### src/rtl/apb_slave_pkg.sv
// Shared types and address decode for the APB register-file completer.
package apb_slave_pkg;

    localparam int APB_ADDR_W = 32;
    localparam int APB_DATA_W = 32;

    typedef enum logic [1:0] {
        IDLE,
        SETUP,
        ACCESS
    } apb_phase_e;

    typedef struct packed {
        logic       hit;
        logic [7:0] idx;
    } apb_decode_t;

    // Window compare is done one bit wider so a window ending at 4 GiB cannot wrap.
    function automatic apb_decode_t apb_decode(
        input logic [APB_ADDR_W-1:0] addr,
        input logic [APB_ADDR_W-1:0] base,
        input int                    num_regs
    );
        apb_decode_t           d;
        logic [APB_ADDR_W-1:0] span;
        logic [APB_ADDR_W:0]   limit;
        span  = APB_ADDR_W'(num_regs) << 2;
        limit = {1'b0, base} + {1'b0, span};
        d.hit = (addr[1:0] == 2'b00) && (addr >= base) && ({1'b0, addr} < limit);
        d.idx = addr[9:2] & 8'(num_regs - 1);
        return d;
    endfunction

endpackage

### src/rtl/apb_slave_fsm.sv
// APB phase tracker: latches the setup-phase address/direction and flags sequencing
// and stability violations.
module apb_slave_fsm
    import apb_slave_pkg::*;
(
    input  logic                  clock,
    input  logic                  reset,
    input  logic                  pselx,
    input  logic                  penable,
    input  logic                  pwrite,
    input  logic [APB_ADDR_W-1:0] paddr,
    output logic                  setup_evt,
    output logic                  access_evt,
    output logic                  proto_viol,
    output logic [APB_ADDR_W-1:0] lat_addr,
    output logic                  lat_write
);

    apb_phase_e state;
    apb_phase_e state_nxt;

    always_ff @(posedge clock) begin
        if (reset) begin
            state     <= IDLE;
            lat_addr  <= '0;
            lat_write <= 1'b0;
        end else begin
            state <= state_nxt;
            if (setup_evt) begin
                lat_addr  <= paddr;
                lat_write <= pwrite;
            end
        end
    end

    // access_evt fires only for a clean SETUP->ACCESS hand-off; an unstable one is aborted.
    always_comb begin
        state_nxt  = state;
        setup_evt  = 1'b0;
        access_evt = 1'b0;
        proto_viol = 1'b0;
        case (state)
            IDLE: begin
                if (pselx && !penable) begin
                    state_nxt = SETUP;
                    setup_evt = 1'b1;
                end else if (pselx && penable) begin
                    proto_viol = 1'b1;
                end
            end
            SETUP: begin
                if (pselx && penable) begin
                    state_nxt = ACCESS;
                    if ((paddr == lat_addr) && (pwrite == lat_write)) begin
                        access_evt = 1'b1;
                    end else begin
                        proto_viol = 1'b1;
                    end
                end else begin
                    proto_viol = 1'b1;
                    if (pselx) begin
                        state_nxt = SETUP;
                        setup_evt = 1'b1;
                    end else begin
                        state_nxt = IDLE;
                    end
                end
            end
            ACCESS: begin
                if (!pselx) begin
                    state_nxt = IDLE;
                end else if (!penable) begin
                    state_nxt = SETUP;
                    setup_evt = 1'b1;
                end else begin
                    proto_viol = 1'b1;
                    state_nxt  = IDLE;
                end
            end
            default: state_nxt = IDLE;
        endcase
    end

endmodule

### src/rtl/apb_slave_regfile.sv
// APB2 completer with a bank of 32-bit registers, sticky protocol/decode error flags
// and saturating transfer counters.
module apb_slave_regfile
    import apb_slave_pkg::*;
#(
    parameter int          NUM_REGS  = 16,
    parameter logic [31:0] BASE_ADDR = 32'h8000_0000,
    parameter int          CNT_W     = 16
) (
    input  logic             clock,
    input  logic             reset,
    input  logic             pselx,
    input  logic             penable,
    input  logic             pwrite,
    input  logic [31:0]      paddr,
    input  logic [31:0]      pwdata,
    output logic [31:0]      prdata,
    input  logic             err_clr,
    output logic             proto_err,
    output logic             decode_err,
    output logic [CNT_W-1:0] wr_count,
    output logic [CNT_W-1:0] rd_count
);

    localparam int IDX_W = $clog2(NUM_REGS);

    logic [APB_DATA_W-1:0] regs [NUM_REGS];

    logic                  setup_evt;
    logic                  access_evt;
    logic                  proto_viol;
    logic [APB_ADDR_W-1:0] lat_addr;
    logic                  lat_write;
    apb_decode_t           setup_dec;
    apb_decode_t           access_dec;
    logic                  unused_idx;

    apb_slave_fsm u_fsm (
        .clock      (clock),
        .reset      (reset),
        .pselx      (pselx),
        .penable    (penable),
        .pwrite     (pwrite),
        .paddr      (paddr),
        .setup_evt  (setup_evt),
        .access_evt (access_evt),
        .proto_viol (proto_viol),
        .lat_addr   (lat_addr),
        .lat_write  (lat_write)
    );

    // Reads decode the live setup address; writes and counters use the latched one.
    assign setup_dec  = apb_decode(paddr, BASE_ADDR, NUM_REGS);
    assign access_dec = apb_decode(lat_addr, BASE_ADDR, NUM_REGS);
    assign unused_idx = ^{setup_dec.idx, access_dec.idx};

    always_ff @(posedge clock) begin
        if (reset) begin
            for (int i = 0; i < NUM_REGS; i++) begin
                regs[i] <= '0;
            end
            prdata <= '0;
        end else begin
            if (access_evt && access_dec.hit && lat_write) begin
                regs[access_dec.idx[IDX_W-1:0]] <= pwdata;
            end
            if (setup_evt && !pwrite) begin
                prdata <= setup_dec.hit ? regs[setup_dec.idx[IDX_W-1:0]] : '0;
            end
        end
    end

    always_ff @(posedge clock) begin
        if (reset) begin
            wr_count <= '0;
            rd_count <= '0;
        end else if (access_evt && access_dec.hit) begin
            if (lat_write && (wr_count != '1)) begin
                wr_count <= wr_count + CNT_W'(1);
            end
            if (!lat_write && (rd_count != '1)) begin
                rd_count <= rd_count + CNT_W'(1);
            end
        end
    end

    // A fresh error in the err_clr cycle keeps the flag set.
    always_ff @(posedge clock) begin
        if (reset) begin
            proto_err  <= 1'b0;
            decode_err <= 1'b0;
        end else begin
            proto_err  <= proto_viol | (proto_err & ~err_clr);
            decode_err <= (access_evt & ~access_dec.hit) | (decode_err & ~err_clr);
        end
    end

endmodule

### config.mk
export PLATFORM = ihp-sg13g2
export DESIGN_NAME = apb_slave_regfile
export DESIGN_NICKNAME = d
export VERILOG_FILES = /design/src/rtl/apb_slave_pkg.sv /design/src/rtl/apb_slave_fsm.sv /design/src/rtl/apb_slave_regfile.sv
export SDC_FILE = /design/constraint.sdc
export NUM_CORES = 1
export LEC_CHECK = 0
export BUFFER_PORTS_ARGS = -buffer_cell sg13g2_buf_2
export CAP_MARGIN = 20
export CORE_MARGIN = 22
export CORE_UTILIZATION = 45
export CTS_BUF_LIST = sg13g2_buf_4
export DETAILED_ROUTE_END_ITERATION = 10
export HOLD_SLACK_MARGIN = 0.08
export PLACE_DENSITY = 0.66
export SKIP_CTS_REPAIR_TIMING = 1
export SLEW_MARGIN = 10
export SYNTH_ARGS = -nofsm -noshare
export SYNTH_HDL_FRONTEND = slang
export SYNTH_SLANG_ARGS = --single-unit
### constraint.sdc
create_clock -name clock -period 2.2 [get_ports clock]
set_input_delay 0.44 -clock clock [delete_from_list [all_inputs] [get_ports clock]]
set_output_delay 0.44 -clock clock [all_outputs]
set_load 0.005 [all_outputs]
== After elaboration in Yosys (flattened, before gate mapping) ==
Memory sizes are Yosys's and may differ from the RTL's.
Cells that the tools add are included.

* Register bits after elaboration: 101
* RAM bits: 512
* Input port bits: 70
* Output and inout bits: 66
* Logic and storage cells: 81
* Memories: 1

* $add $sub $neg: 2
* Magnitude comparators: 4
* Eq/ne operators: 7
* Multiplexer cells: 31
* Bitwise gates (word level): 7
* Reduce and logical (&&, ||, !) cells: 21

{| class="wikitable"
|+ Memories
! name !! words !! width !! read ports !! clocked after Yosys merged registers in !! wr ports !! RTL line !! source
|-
| regs || 16 || 32 || 1 || 0 || 16 || apb_slave_regfile.sv:27 || <nowiki>logic [APB_DATA_W-1:0] regs [NUM_REGS];</nowiki>
|}

{| class="wikitable"
|+ Operators with widths
! cell !! number
|-
| greater-or-equal comparator 32 bit (second input constant) || 2
|-
| less-than comparator 32 bit (second input constant) || 2
|-
| 2-to-1 mux 32 bit || 2
|-
| adder 16 x 1 -> 16 bit (second input constant) || 2
|-
| equality test 32 bit || 1
|-
| inequality test 16 bit (second input constant) || 2
|-
| OR reduction 32 bit || 1
|-
| 2-to-1 mux 1 bit || 22
|-
| logical AND 1 bit || 12
|-
| zero test 2 bit || 3
|-
| 2-to-1 mux 2 bit || 3
|-
| one-hot mux 1 bit (3 select lines) || 2
|-
| one-hot mux 2 bit (3 select lines) || 1
|-
| 2-to-1 mux 4 bit || 1
|-
| AND reduction 2 bit || 2
|-
| bitwise AND 1 bit || 3
|-
| zero test 1 bit || 3
|-
| equality test 2 x 1 -> 1 bit (second input constant) || 1
|-
| equality test 2 bit (second input constant) || 1
|-
| inequality test 2 x 1 -> 1 bit (second input constant) || 1
|-
| inverter 1 bit || 2
|-
| OR 1 bit || 2
|-
| equality test 1 bit || 1
|}

== Logic depth before layout (Yosys ltp) ==
Gate-level depths: netlist (run 1).

* Word-level depth: 12
* Gate-level depth with buffers: 11
* Mapped depth without buffers: 6

== Cells and area by module ==
Synthesis (run 1) repeated with hierarchy kept, for this count alone.

* Cell total of the unflattened synthesis: 3,128
* Area, all modules: 56,638.3 µm²

{| class="wikitable"
|+ By module, submodules not included
! module !! times used !! cells each !! area each (µm²) !! seq. area each (µm²)
|-
| apb_slave_regfile || 1 || 2,927 || 53,350.6 || 28,315.5
|-
| apb_slave_fsm || 1 || 201 || 3,287.7 || 1,714.6
|}

== Worst setup path before layout (run 1) ==
No wires, ideal clock.

* Path type: input-to-reg
* From: in paddr[2]
* To: mem regs[10][10]
* Setup time: 118 ps
* Arrival time: 1,634 ps
* Required time: 2,082 ps
* Setup slack: 447 ps
* Stages on the path: 10
* Buffers on the path: 4
* Cell sequence: buf_4 xor2_1 nor4_1 nand3_1 nor4_2 buf_8 nand3_1 buf_4 buf_16 mux2_1

{| class="wikitable"
|+ RTL lines
! item !! RTL line !! source
|-
| from (decl) || apb_slave_regfile.sv:15 || <nowiki>input logic [31:0] paddr,</nowiki>
|-
| to (decl) || apb_slave_regfile.sv:27 ||
|}

==> results.py, run 1 <==
metrics = {
    "run_status": {
        "run_status": "finished with violations",
        "failed_checks": "fanout limit",
    },
    "worst_setup_path": {
        "cp.arrival_ns": 2.55,
        "path_max_fanout": 8,
        "worst-setup-path-type": "input pin to flip-flop",
        "crit_required_ns": 2.62,
        "timing.critical_path.to_type": "flip-flop",
        "start_kind": "input pin",
    },
    "timing": {
        "period_minus_slack_ns": 2.12,
        "fin_ws_ns": 0.0753,
        "fin_setup_tns_ns": 0,
        "grt_setup_unrepaired": "false",
        "maxSlewViolCount": 0,
        "drv_fanout": 1,
        "max_clock_freq_mhz": 471,
        "setup-violations-final": 0,
        "finalHoldViolCount": 0,
        "slew_headroom_pct": 77.7,
        "finalClockSkew_ns": 0.0399,
        "tightest_slew_ns": 0.559,
        "finalCritPeriodShare_pct": 96.6,
    },
    "global_routing": {
        "antenna_found_initial": 3,
        "global_route.overflow_total": 0,
        "total_routing_usage_reported_by_global_routing_pct": 8.99,
        "grt_pass1_vias": 22700,
        "grt_pass1_wl_mm": 172,
        "grt_max_degree": 17,
    },
    "synth": {
        "syn_area_per_cell_um2": 22.5,
        "netlist-cell-type-count": 32,
        "synth_instances": 2580,
        "seq_area_frac_synth_pct": 51.7,
        "flip_flop_cell_with_the_highest_count_after_synthesis": "dfrbpq_1",
        "synth_top_cell_area_share_pct": 51.7,
        "synth_top_cell_by_area": "dfrbpq_1",
        "ys_ff_latch": 613,
        "syn_area_um2": 58100,
        "yosys_warnings": 1,
        "synth.top_cells.by_area": "dfrbpq_1 (52%), mux2_1 (17%), mux4_1 (10%)",
    },
    "cells_and_area": {
        "layout.nets": 3681,
        "filler_cell_count": 6802,
        "total_non_filler_cell_area_in_the_finished_layout_um2": 67200,
        "share_of_cells_above_drive_strength_1_pct": 10.9,
        "layoutNonFillerInstCount": 3680,
        "antenna_cells_inserted": 0,
        "synthToLayoutAreaGrowth_pct": 15.6,
    },
    "detailed_routing": {
        "routedLengthmetal2_mm": 61.8,
        "drt_first_iter_violations": 1064,
        "drt-wirelength-per-cell_um": 31.1,
        "metal4WireLength_mm": 2.52,
        "drc": 0,
        "drt-vias-per-instance": 5.85,
        "vias": 21500,
        "detail_route.wirelength_mm": 115,
        "wl_metal3_mm": 50.2,
        "drtPass1Iterations": 5,
        "antenna_left": 0,
    },
    "placement": {
        "place_area_um2": 63900,
        "numPortBuffers": 135,
        "gp_congestion": 0.504,
        "hpwl_mm": 85.5,
        "detailedPlace.worstSlack_ns": -0.0753,
        "place_inst": 3420,
    },
    "floorplan": {
        "start_util_pct": 45.6,
        "die-area_um2": 163000,
        "die_x_um": 403,
        "io-pin-count": 136,
        "floorplan.core_area_um2": 128000,
        "rows": 94,
        "tapCellCount": 0,
        "die-height_um": 403,
    },
    "clocking": {
        "ctsHtreeMaxLevel": 4,
        "root_buffer": "buf_4",
        "num_clock_sinks": 613,
        "tritoncts": "done",
        "maximum_buffer_depth_of_the_clock_tree": 3,
        "clk_pin_slew_ns": 0.05,
        "clock_latency_ns": 0.56,
        "cts_made_buffers": 128,
    },
    "power_and_ir_drop": {
        "vdd_drop_max_mv": 10.9,
        "power_leakage_uw": 4.13,
        "power_density_nw_per_um2": 316,
        "totalPowerFinal_uw": 21200,
    },
    "job": {
        "max_cap_violations": 0,
    },
    "hold_path": {
        "hold_path_class": "input pin to flip-flop",
    },
}
## flip-flops by register name, indices dropped and copies added, names as in the netlist
name / cells
u_fsm.lat_write: 1
proto_err: 1
regs: 512
decode_err: 1
wr_count: 16
prdata: 32
rd_count: 16
u_fsm.state: 2
u_fsm.lat_addr: 32
## layout by cell type (no fill, tap or decap), drive strengths merged, types with 4 or more instances in the layout
master / instances
inv: 124
nor4: 34
nor2b: 544
nor3: 26
mux2: 532
and4: 10
or4: 5
buf: 644
dfrbpq: 613
dlygate4sd3: 60
xor2: 18
xnor2: 4
nand2b: 10
tiehi: 613
nand3b: 6
a22oi: 33
nor2: 54
nand2: 81
mux4: 160
nand4: 15
or3: 4
a21oi: 46
nand3: 27
o21ai: 7
## worst max-delay path: stages
cell	delay [ns]
dlygate4sd3_1	0.37
buf_2	0.10
xor2_1	0.13
nor4_1	0.18
nand3_1	0.17
nor4_2	0.37
buf_8	0.17
nand3_1	0.13
buf_4	0.16
buf_1	0.16
mux2_1	0.17
## layout make-up
cell class	count	area (µm²)	share of cell area [%]
Sequential cell	613	30000	44.7
Tie cell	613	4450	6.62
Clock buffer	129	1870	2.79
Multi-Input combinational cell	1626	24400	36.3
Clock inverter	70	414	0.615
Inverter	54	294	0.437
Timing Repair Buffer	575	5730	8.53
## Yosys cell counts (31+ instances only)
| master | count |
|---|---|
| a22oi_1 | 33 |
| nor2_1 | 54 |
| mux4_1 | 160 |
| dfrbpq_1 | 613 |
| mux2_1 | 532 |
| nor2b_1 | 544 |
| buf_4 | 46 |
| a21oi_1 | 46 |
| buf_1 | 201 |
| nand2_1 | 81 |
| nor4_1 | 31 |
| inv_1 | 54 |
## final timing paths
path | cells after the start | startpoint | slack [ns] | endpoint
worst min register to register | 2 | rd_count[8] | 0.31 | rd_count[8]
worst max-delay path | 11 | paddr[22] | 0.08 | regs[11][3]
worst max register to register | 10 | u_fsm.lat_addr[27] | 0.12 | regs[8][23]
worst min-delay path | 4 | pselx | 0.23 | u_fsm.state[1]
## layer usage
metal / vias up / track usage, % / share of wire [%]
Metal1: 11100 / - / -
Metal5: - / 0 / 0.013
Metal4: 8 / 0.0898 / 2.2
Metal2: 10000 / 22.3 / 54
Metal3: 360 / 14.4 / 44
## power by group
part           total, µW  switching [µW]  internal, µW
registers          15100            21.0         15000
clock network       5070            2810          2260
logic               1080             577           504
## logic make-up (layout without fill, tap and decap cells)
logic type / count (synthesis) / after routing / share of synthesized area [%]
other: 1 / 613 / 0.0125
flip-flops: 613 / 613 / 51.7
multiplexers: 692 / 692 / 27.1
XOR/XNOR: 22 / 22 / 0.549
buffers and inverters: 340 / 828 / 6.30
AO/OA/AOI/OAI: 90 / 90 / 1.54
AND/OR/NAND/NOR: 822 / 822 / 12.8
## stage by stage
| step | hold WS, ns | util (%) |
|---|---|---|
| floorplan | 0.282 | - |
| global placement | 0.293 | 50.1 |
| detailed placement | 0.303 | 50.1 |
| CTS | -0.0191 | 51.9 |
| global route | 0.144 | 52.7 |
| finish | 0.225 | 52.7 |
No activity file was read; power rests on OpenSTA's default activity.
==> run 2: changes to the inputs <==
- SETUP_SLACK_MARGIN: not set -> 0.1
==> run 2 against run 1 <==
  * The flow still finishes with violations (fanout limit)
  * Hold slack got worse by 0.0045 ns
  * Final area is essentially flat
  * Maximum frequency grew 3.5%
  * Clock-buffer cell count unchanged
  * Register-to-register slack improved by 0.07 ns
  * Critical path type unchanged
  * Power hardly changed
  * First-iteration DRC count grew 1.8%
==> results.py, run 2 (synthesis gave the netlist of run 1 again) <==
metrics = {
    "clocking": {
        "clk_pin_slew_ns": 0.05,
        "ctsHtreeMaxLevel": 4,
        "root_buffer": "buf_4",
        "clock_latency_ns": 0.56,
        "maximum_buffer_depth_of_the_clock_tree": 3,
        "num_clock_sinks": 613,
        "cts_made_buffers": 128,
        "tritoncts": "done",
    },
    "placement": {
        "gp_congestion": 0.504,
        "place_area_um2": 63900,
        "place_inst": 3420,
        "numPortBuffers": 135,
        "hpwl_mm": 85.5,
    },
    "detailed_routing": {
        "detail_route.wirelength_mm": 115,
        "antenna_left": 0,
        "drc": 0,
        "drt-wirelength-per-cell_um": 31.1,
        "drtPass1Iterations": 5,
        "dr.max_layer_used": "Metal5",
        "wl_metal3_mm": 50.1,
        "drt-vias-per-instance": 5.83,
        "drt_first_iter_violations": 1083,
        "metal4WireLength_mm": 2.41,
        "routedLengthmetal2_mm": 62.1,
        "vias": 21500,
    },
    "cells_and_area": {
        "final_cell_mix": "dfrbpq_1 (613), tiehi (613), nor2b_1 (544), mux2_1 (532), buf_1 (269)",
        "antenna_cells_inserted": 0,
        "layoutNonFillerInstCount": 3685,
        "layout.nets": 3686,
        "largest_register_ff_count": 512,
        "largest_register": "regs",
        "synthToLayoutAreaGrowth_pct": 15.8,
        "share_of_cells_above_drive_strength_1_pct": 10.9,
        "total_non_filler_cell_area_in_the_finished_layout_um2": 67300,
        "final-seq-area_um2": 30000,
        "reg_top3": "regs: 512 flops, prdata: 32 flops, u_fsm.lat_addr: 32 flops",
        "combined_area_of_the_multi_input_logic_cells_um2": 24400,
        "filler_cell_count": 6798,
    },
    "worst_setup_path": {
        "crit_family": "buffers and inverters",
        "rrSetupSlack_ns": 0.19,
        "path_max_fanout": 8,
        "cp.arrival_ns": 2.47,
        "timing.critical_path.buf_inv": 7,
        "start_kind": "input pin",
        "crit_required_ns": 2.62,
        "r2r_cells": 11,
        "timing.critical_path.to_type": "flip-flop",
        "critPathMaxStageDelay_ns": 0.38,
        "timing.rr.start": "u_fsm.lat_addr[0]",
        "rr_endpoint": "regs[8][23]",
        "standard_cell_with_the_maximum_stage_delay_on_the_critical_path": "dlygate4sd3_1",
        "path_cells": "dlygate4sd3_1 > buf_2 > nor2b_1 > nor4_1 > nand3_1 > nor4_2 > buf_2 > buf_2 > nand3_1 > buf_1 > buf_4 > buf_2 > mux2_1",
        "most_used_cell_along_the_critical_path": "buf_2",
        "worst-setup-path-type": "input pin to flip-flop",
    },
    "floorplan": {
        "tapCellCount": 0,
        "floorplan.core_area_um2": 128000,
        "die_x_um": 403,
        "start_util_pct": 45.6,
        "io-pin-count": 136,
        "die-area_um2": 163000,
        "rows": 94,
        "die-height_um": 403,
    },
    "power_and_ir_drop": {
        "power_leakage_uw": 4.13,
        "totalPowerFinal_uw": 21200,
        "power_density_nw_per_um2": 316,
        "vdd_drop_max_mv": 10.9,
    },
    "global_routing": {
        "global_route.overflow_total": 0,
        "antenna_found_initial": 3,
        "grt_max_degree": 17,
        "grt_pass1_wl_mm": 172,
        "grt_pass1_vias": 22700,
        "total_routing_usage_reported_by_global_routing_pct": 8.99,
    },
    "run_status": {
        "run_status": "finished with violations",
        "failed_checks": "fanout limit",
    },
    "timing": {
        "maxSlewViolCount": 0,
        "setup-violations-final": 0,
        "finalHoldViolCount": 0,
        "timing.hold.ws_ns": 0.221,
        "period_minus_slack_ns": 2.05,
        "slew_headroom_pct": 77.7,
        "max_clock_freq_mhz": 487,
        "fin_setup_tns_ns": 0,
        "grt_setup_unrepaired": "false",
        "drv_fanout": 1,
        "finalClockSkew_ns": 0.0401,
        "tightest_slew_ns": 0.560,
        "finalCritPeriodShare_pct": 93.3,
    },
    "hold_path": {
        "min_path_cells": 4,
        "min_delay_worst_endpoint": "u_fsm.state[1]",
        "worstHoldStart": "pselx",
        "hold_path_class": "input pin to flip-flop",
    },
    "job": {
        "max_cap_violations": 0,
    },
}
==> run 2: cell count changes in the layout (fill, tap and decap cells not counted) <==
| cell | before | now |
|---|---|---|
| buf_8 | 21 | 23 |
| buf_4 | 176 | 175 |
| buf_1 | 265 | 269 |
==> run 2: final cells by class <==
type,instances,area share [%]
tie,613,6.61
clock buffer,129,2.78
multi-input combinational,1626,36.3
sequential,613,44.6
clock inverter,70,0.615
timing repair buffer,580,8.61
inverter,54,0.437
==> run 2: power breakdown <==
group / internal [µW] / total [µW] / switching [µW]
combinational: 504 / 1080 / 578
clock: 2260 / 5080 / 2820
sequential: 15000 / 15100 / 20.7
total: 17800 / 21200 / 3410
==> run 2: through the flow <==
step / worst slack (ns) / utilization [%]
after floorplan: 0.447 / -
after global placement: -0.0508 / 50.1
after detailed placement: -0.0753 / 50.1
after CTS: 0.0497 / 51.9
after global routing: 0.0800 / 52.7
final: 0.148 / 52.7
==> run 2: worst min-delay path, stage by stage <==
cell     delay [ns]
buf_2          0.06
nand2_1        0.06
buf_1          0.11
nor3_1         0.05
==> run 2: how the worst max path moves through the flow <==
stage	start	endpoint	slack, ns	cells after the start
6_report	paddr[11]	regs[8][23]	0.15	13
5_1_grt	u_fsm.lat_addr[27]	regs[8][5]	0.08	11
4_1_cts	u_fsm.lat_addr[27]	regs[11][3]	0.05	9
3_5_place_dp	paddr[6]	regs[11][3]	-0.08	10
3_3_place_gp	paddr[6]	regs[14][7]	-0.05	10
2_1_floorplan	paddr[2]	regs[10][10]	0.45	10
==> run 2: routing by layer <==
metal   GRT usage (%)  vias to the layer above
Metal1              -                    11100
Metal4         0.0898                        4
Metal3           14.4                      334
Metal2           22.3                     9994
Metal5              0                        -
==> run 3: changes to the inputs <==
- CORE_UTILIZATION: 45 -> 30
- PLACE_DENSITY: 0.66 -> 0.48
==> run 3 against run 2 <==
  * The flow still finishes with violations (fanout limit)
  * Hold slack better by 0.0057 ns
  * Power rose by 5.4%
  * Sequential share of layout area shrank 0.61 points
  * Largest cell class unchanged
  * Critical path depth unchanged
  * Sequential power about the same
  * Via count fell by 3.3%
  * Clock power grew 22%
  * Critical path type unchanged
  * Global-route usage decreased by 2.2 points
  * Flip-flop and latch count did not move
  * Non-clock buffer count decreased by 11
==> results.py, run 3 (synthesis gave the netlist of run 1 again) <==
metrics = {
    "run_status": {
        "run_status": "finished with violations",
        "failed_checks": "fanout limit",
    },
    "hold_path": {
        "min_path_cells": 3,
        "hold_path_class": "input pin to flip-flop",
    },
    "timing": {
        "finalHoldViolCount": 0,
        "finalClockSkew_ns": 0.0403,
        "timing.hold.ws_ns": 0.227,
        "max_clock_freq_mhz": 505,
        "setup-violations-final": 0,
        "finalCritPeriodShare_pct": 90.0,
        "grt_setup_unrepaired": "true",
        "drv_fanout": 2,
        "period_minus_slack_ns": 1.98,
        "slew_headroom_pct": 78.4,
        "tightest_slew_ns": 0.542,
        "maxSlewViolCount": 0,
    },
    "floorplan": {
        "die_x_um": 484,
        "rows": 116,
        "die-area_um2": 234000,
        "tapCellCount": 0,
        "floorplan.core_area_um2": 193000,
        "die-height_um": 484,
        "io-pin-count": 136,
        "start_util_pct": 30.1,
    },
    "placement": {
        "place_area_um2": 64200,
        "gp_congestion": 0.496,
        "numPortBuffers": 135,
        "hpwl_mm": 91.0,
        "place_inst": 3407,
    },
    "global_routing": {
        "antenna_found_initial": 1,
        "global_route.overflow_total": 0,
        "total_routing_usage_reported_by_global_routing_pct": 6.80,
        "grt_pass1_wl_mm": 181,
        "grt_pass1_vias": 22400,
        "grt_max_degree": 17,
    },
    "clocking": {
        "tritoncts": "done",
        "maximum_buffer_depth_of_the_clock_tree": 4,
        "cts_made_buffers": 170,
        "clock_latency_ns": 0.63,
        "num_clock_sinks": 613,
        "clk_pin_slew_ns": 0.05,
        "root_buffer": "buf_4",
        "ctsHtreeMaxLevel": 5,
    },
    "cells_and_area": {
        "final_cell_mix": "dfrbpq_1 (613), tiehi (613), nor2b_1 (544), mux2_1 (532), buf_1 (249)",
        "final_util_pct": 35.4,
        "largest_register": "regs",
        "synthToLayoutAreaGrowth_pct": 17.3,
        "layoutNonFillerInstCount": 3712,
        "largest_register_ff_count": 512,
        "share_of_cells_above_drive_strength_1_pct": 12.2,
        "filler_cell_count": 12200,
        "layout.nets": 3717,
        "total_non_filler_cell_area_in_the_finished_layout_um2": 68200,
        "reg_top3": "regs: 512 flops, prdata: 32 flops, u_fsm.lat_addr: 32 flops",
    },
    "detailed_routing": {
        "drtPass1Iterations": 5,
        "drt-wirelength-per-cell_um": 33.4,
        "drt_first_iter_violations": 746,
        "antenna_left": 0,
        "vias": 20800,
        "detail_route.wirelength_mm": 124,
        "drt-vias-per-instance": 5.59,
        "drc": 0,
    },
    "worst_setup_path": {
        "start_kind": "input pin",
        "timing.critical_path.to_type": "flip-flop",
        "timing.critical_path.from": "paddr[29]",
        "crit_required_ns": 2.69,
        "r2r_cells": 12,
        "timing.rr.start": "u_fsm.lat_addr[27]",
        "rr_endpoint": "rd_count[10]",
        "cp.arrival_ns": 2.47,
        "worst-setup-path-type": "input pin to flip-flop",
        "path_max_fanout": 8,
        "worst_setup_path_endpoint": "regs[1][29]",
        "rrSetupSlack_ns": 0.24,
    },
    "job": {
        "max_cap_violations": 0,
    },
    "power_and_ir_drop": {
        "power_density_nw_per_um2": 328,
        "vdd_drop_max_mv": 8.18,
        "power_leakage_uw": 8.10,
    },
}
run 3: cell types whose count changed in the layout (fill, tap and decap cells not counted), moves of 3 or more:
cell    change
buf_1      -20
buf_16      +3
buf_2       -8
buf_4      +45
buf_8      +15
inv_1       -3
inv_2      -10
nor4_1      -3
nor4_2      +3
run 3: critical path: stages:
cell           delay (ns)
dlygate4sd3_1        0.37
buf_2                0.11
xor2_1               0.14
nor4_2               0.20
nand3_1              0.14
nor4_2               0.20
buf_8                0.13
buf_1                0.09
nand3_1              0.11
buf_2                0.11
buf_4                0.11
buf_1                0.15
mux2_1               0.16
run 3: area by class of cell:
| cell class | count | area [µm²] | area share [%] |
|---|---|---|---|
| antenna | 1 | 5.44 | 0.00798 |
| clock buffer | 177 | 2570 | 3.77 |
| clock inverter | 59 | 347 | 0.508 |
| inverter | 54 | 294 | 0.431 |
| multi-input combinational | 1626 | 24500 | 35.9 |
| sequential | 613 | 30000 | 44.0 |
| tie | 613 | 4450 | 6.52 |
| timing repair buffer | 569 | 6050 | 8.88 |
run 3: worst min path at each step:
stage / startpoint / end / slack, ns
finish: pwdata[5] / regs[8][5] / 0.23
global route: pwdata[5] / regs[8][5] / 0.08
CTS: paddr[15] / u_fsm.lat_addr[15] / -0.08
floorplan: rd_count[8] / rd_count[8] / 0.28
detailed placement: rd_count[8] / rd_count[8] / 0.31
global placement: prdata[28] / prdata[28] / 0.31
run 3: metrics by stage:
step	total power [µW]	worst slack [ns]	setup TNS, ns
after CTS	22400	0.176	0
final	22400	0.220	0
after floorplan	16000	0.447	0
after detailed placement	16300	-0.0563	-3.60
after global routing	23100	0.0892	0
after global placement	16300	-0.0638	-4.39
run 3: per-layer routing:
layer	up-vias	global-route usage [%]	wire (µm)
Metal1	11200	-	-
Metal5	-	0	2
Metal2	9423	15.6	64100
Metal3	113	11.8	59200
Metal4	2	0.0248	876
run 3: power by group:
part	switching (µW)	internal (µW)
Combinational	598	510
Sequential	20.6	15100
Clock	3120	3050
Total	3740	18600
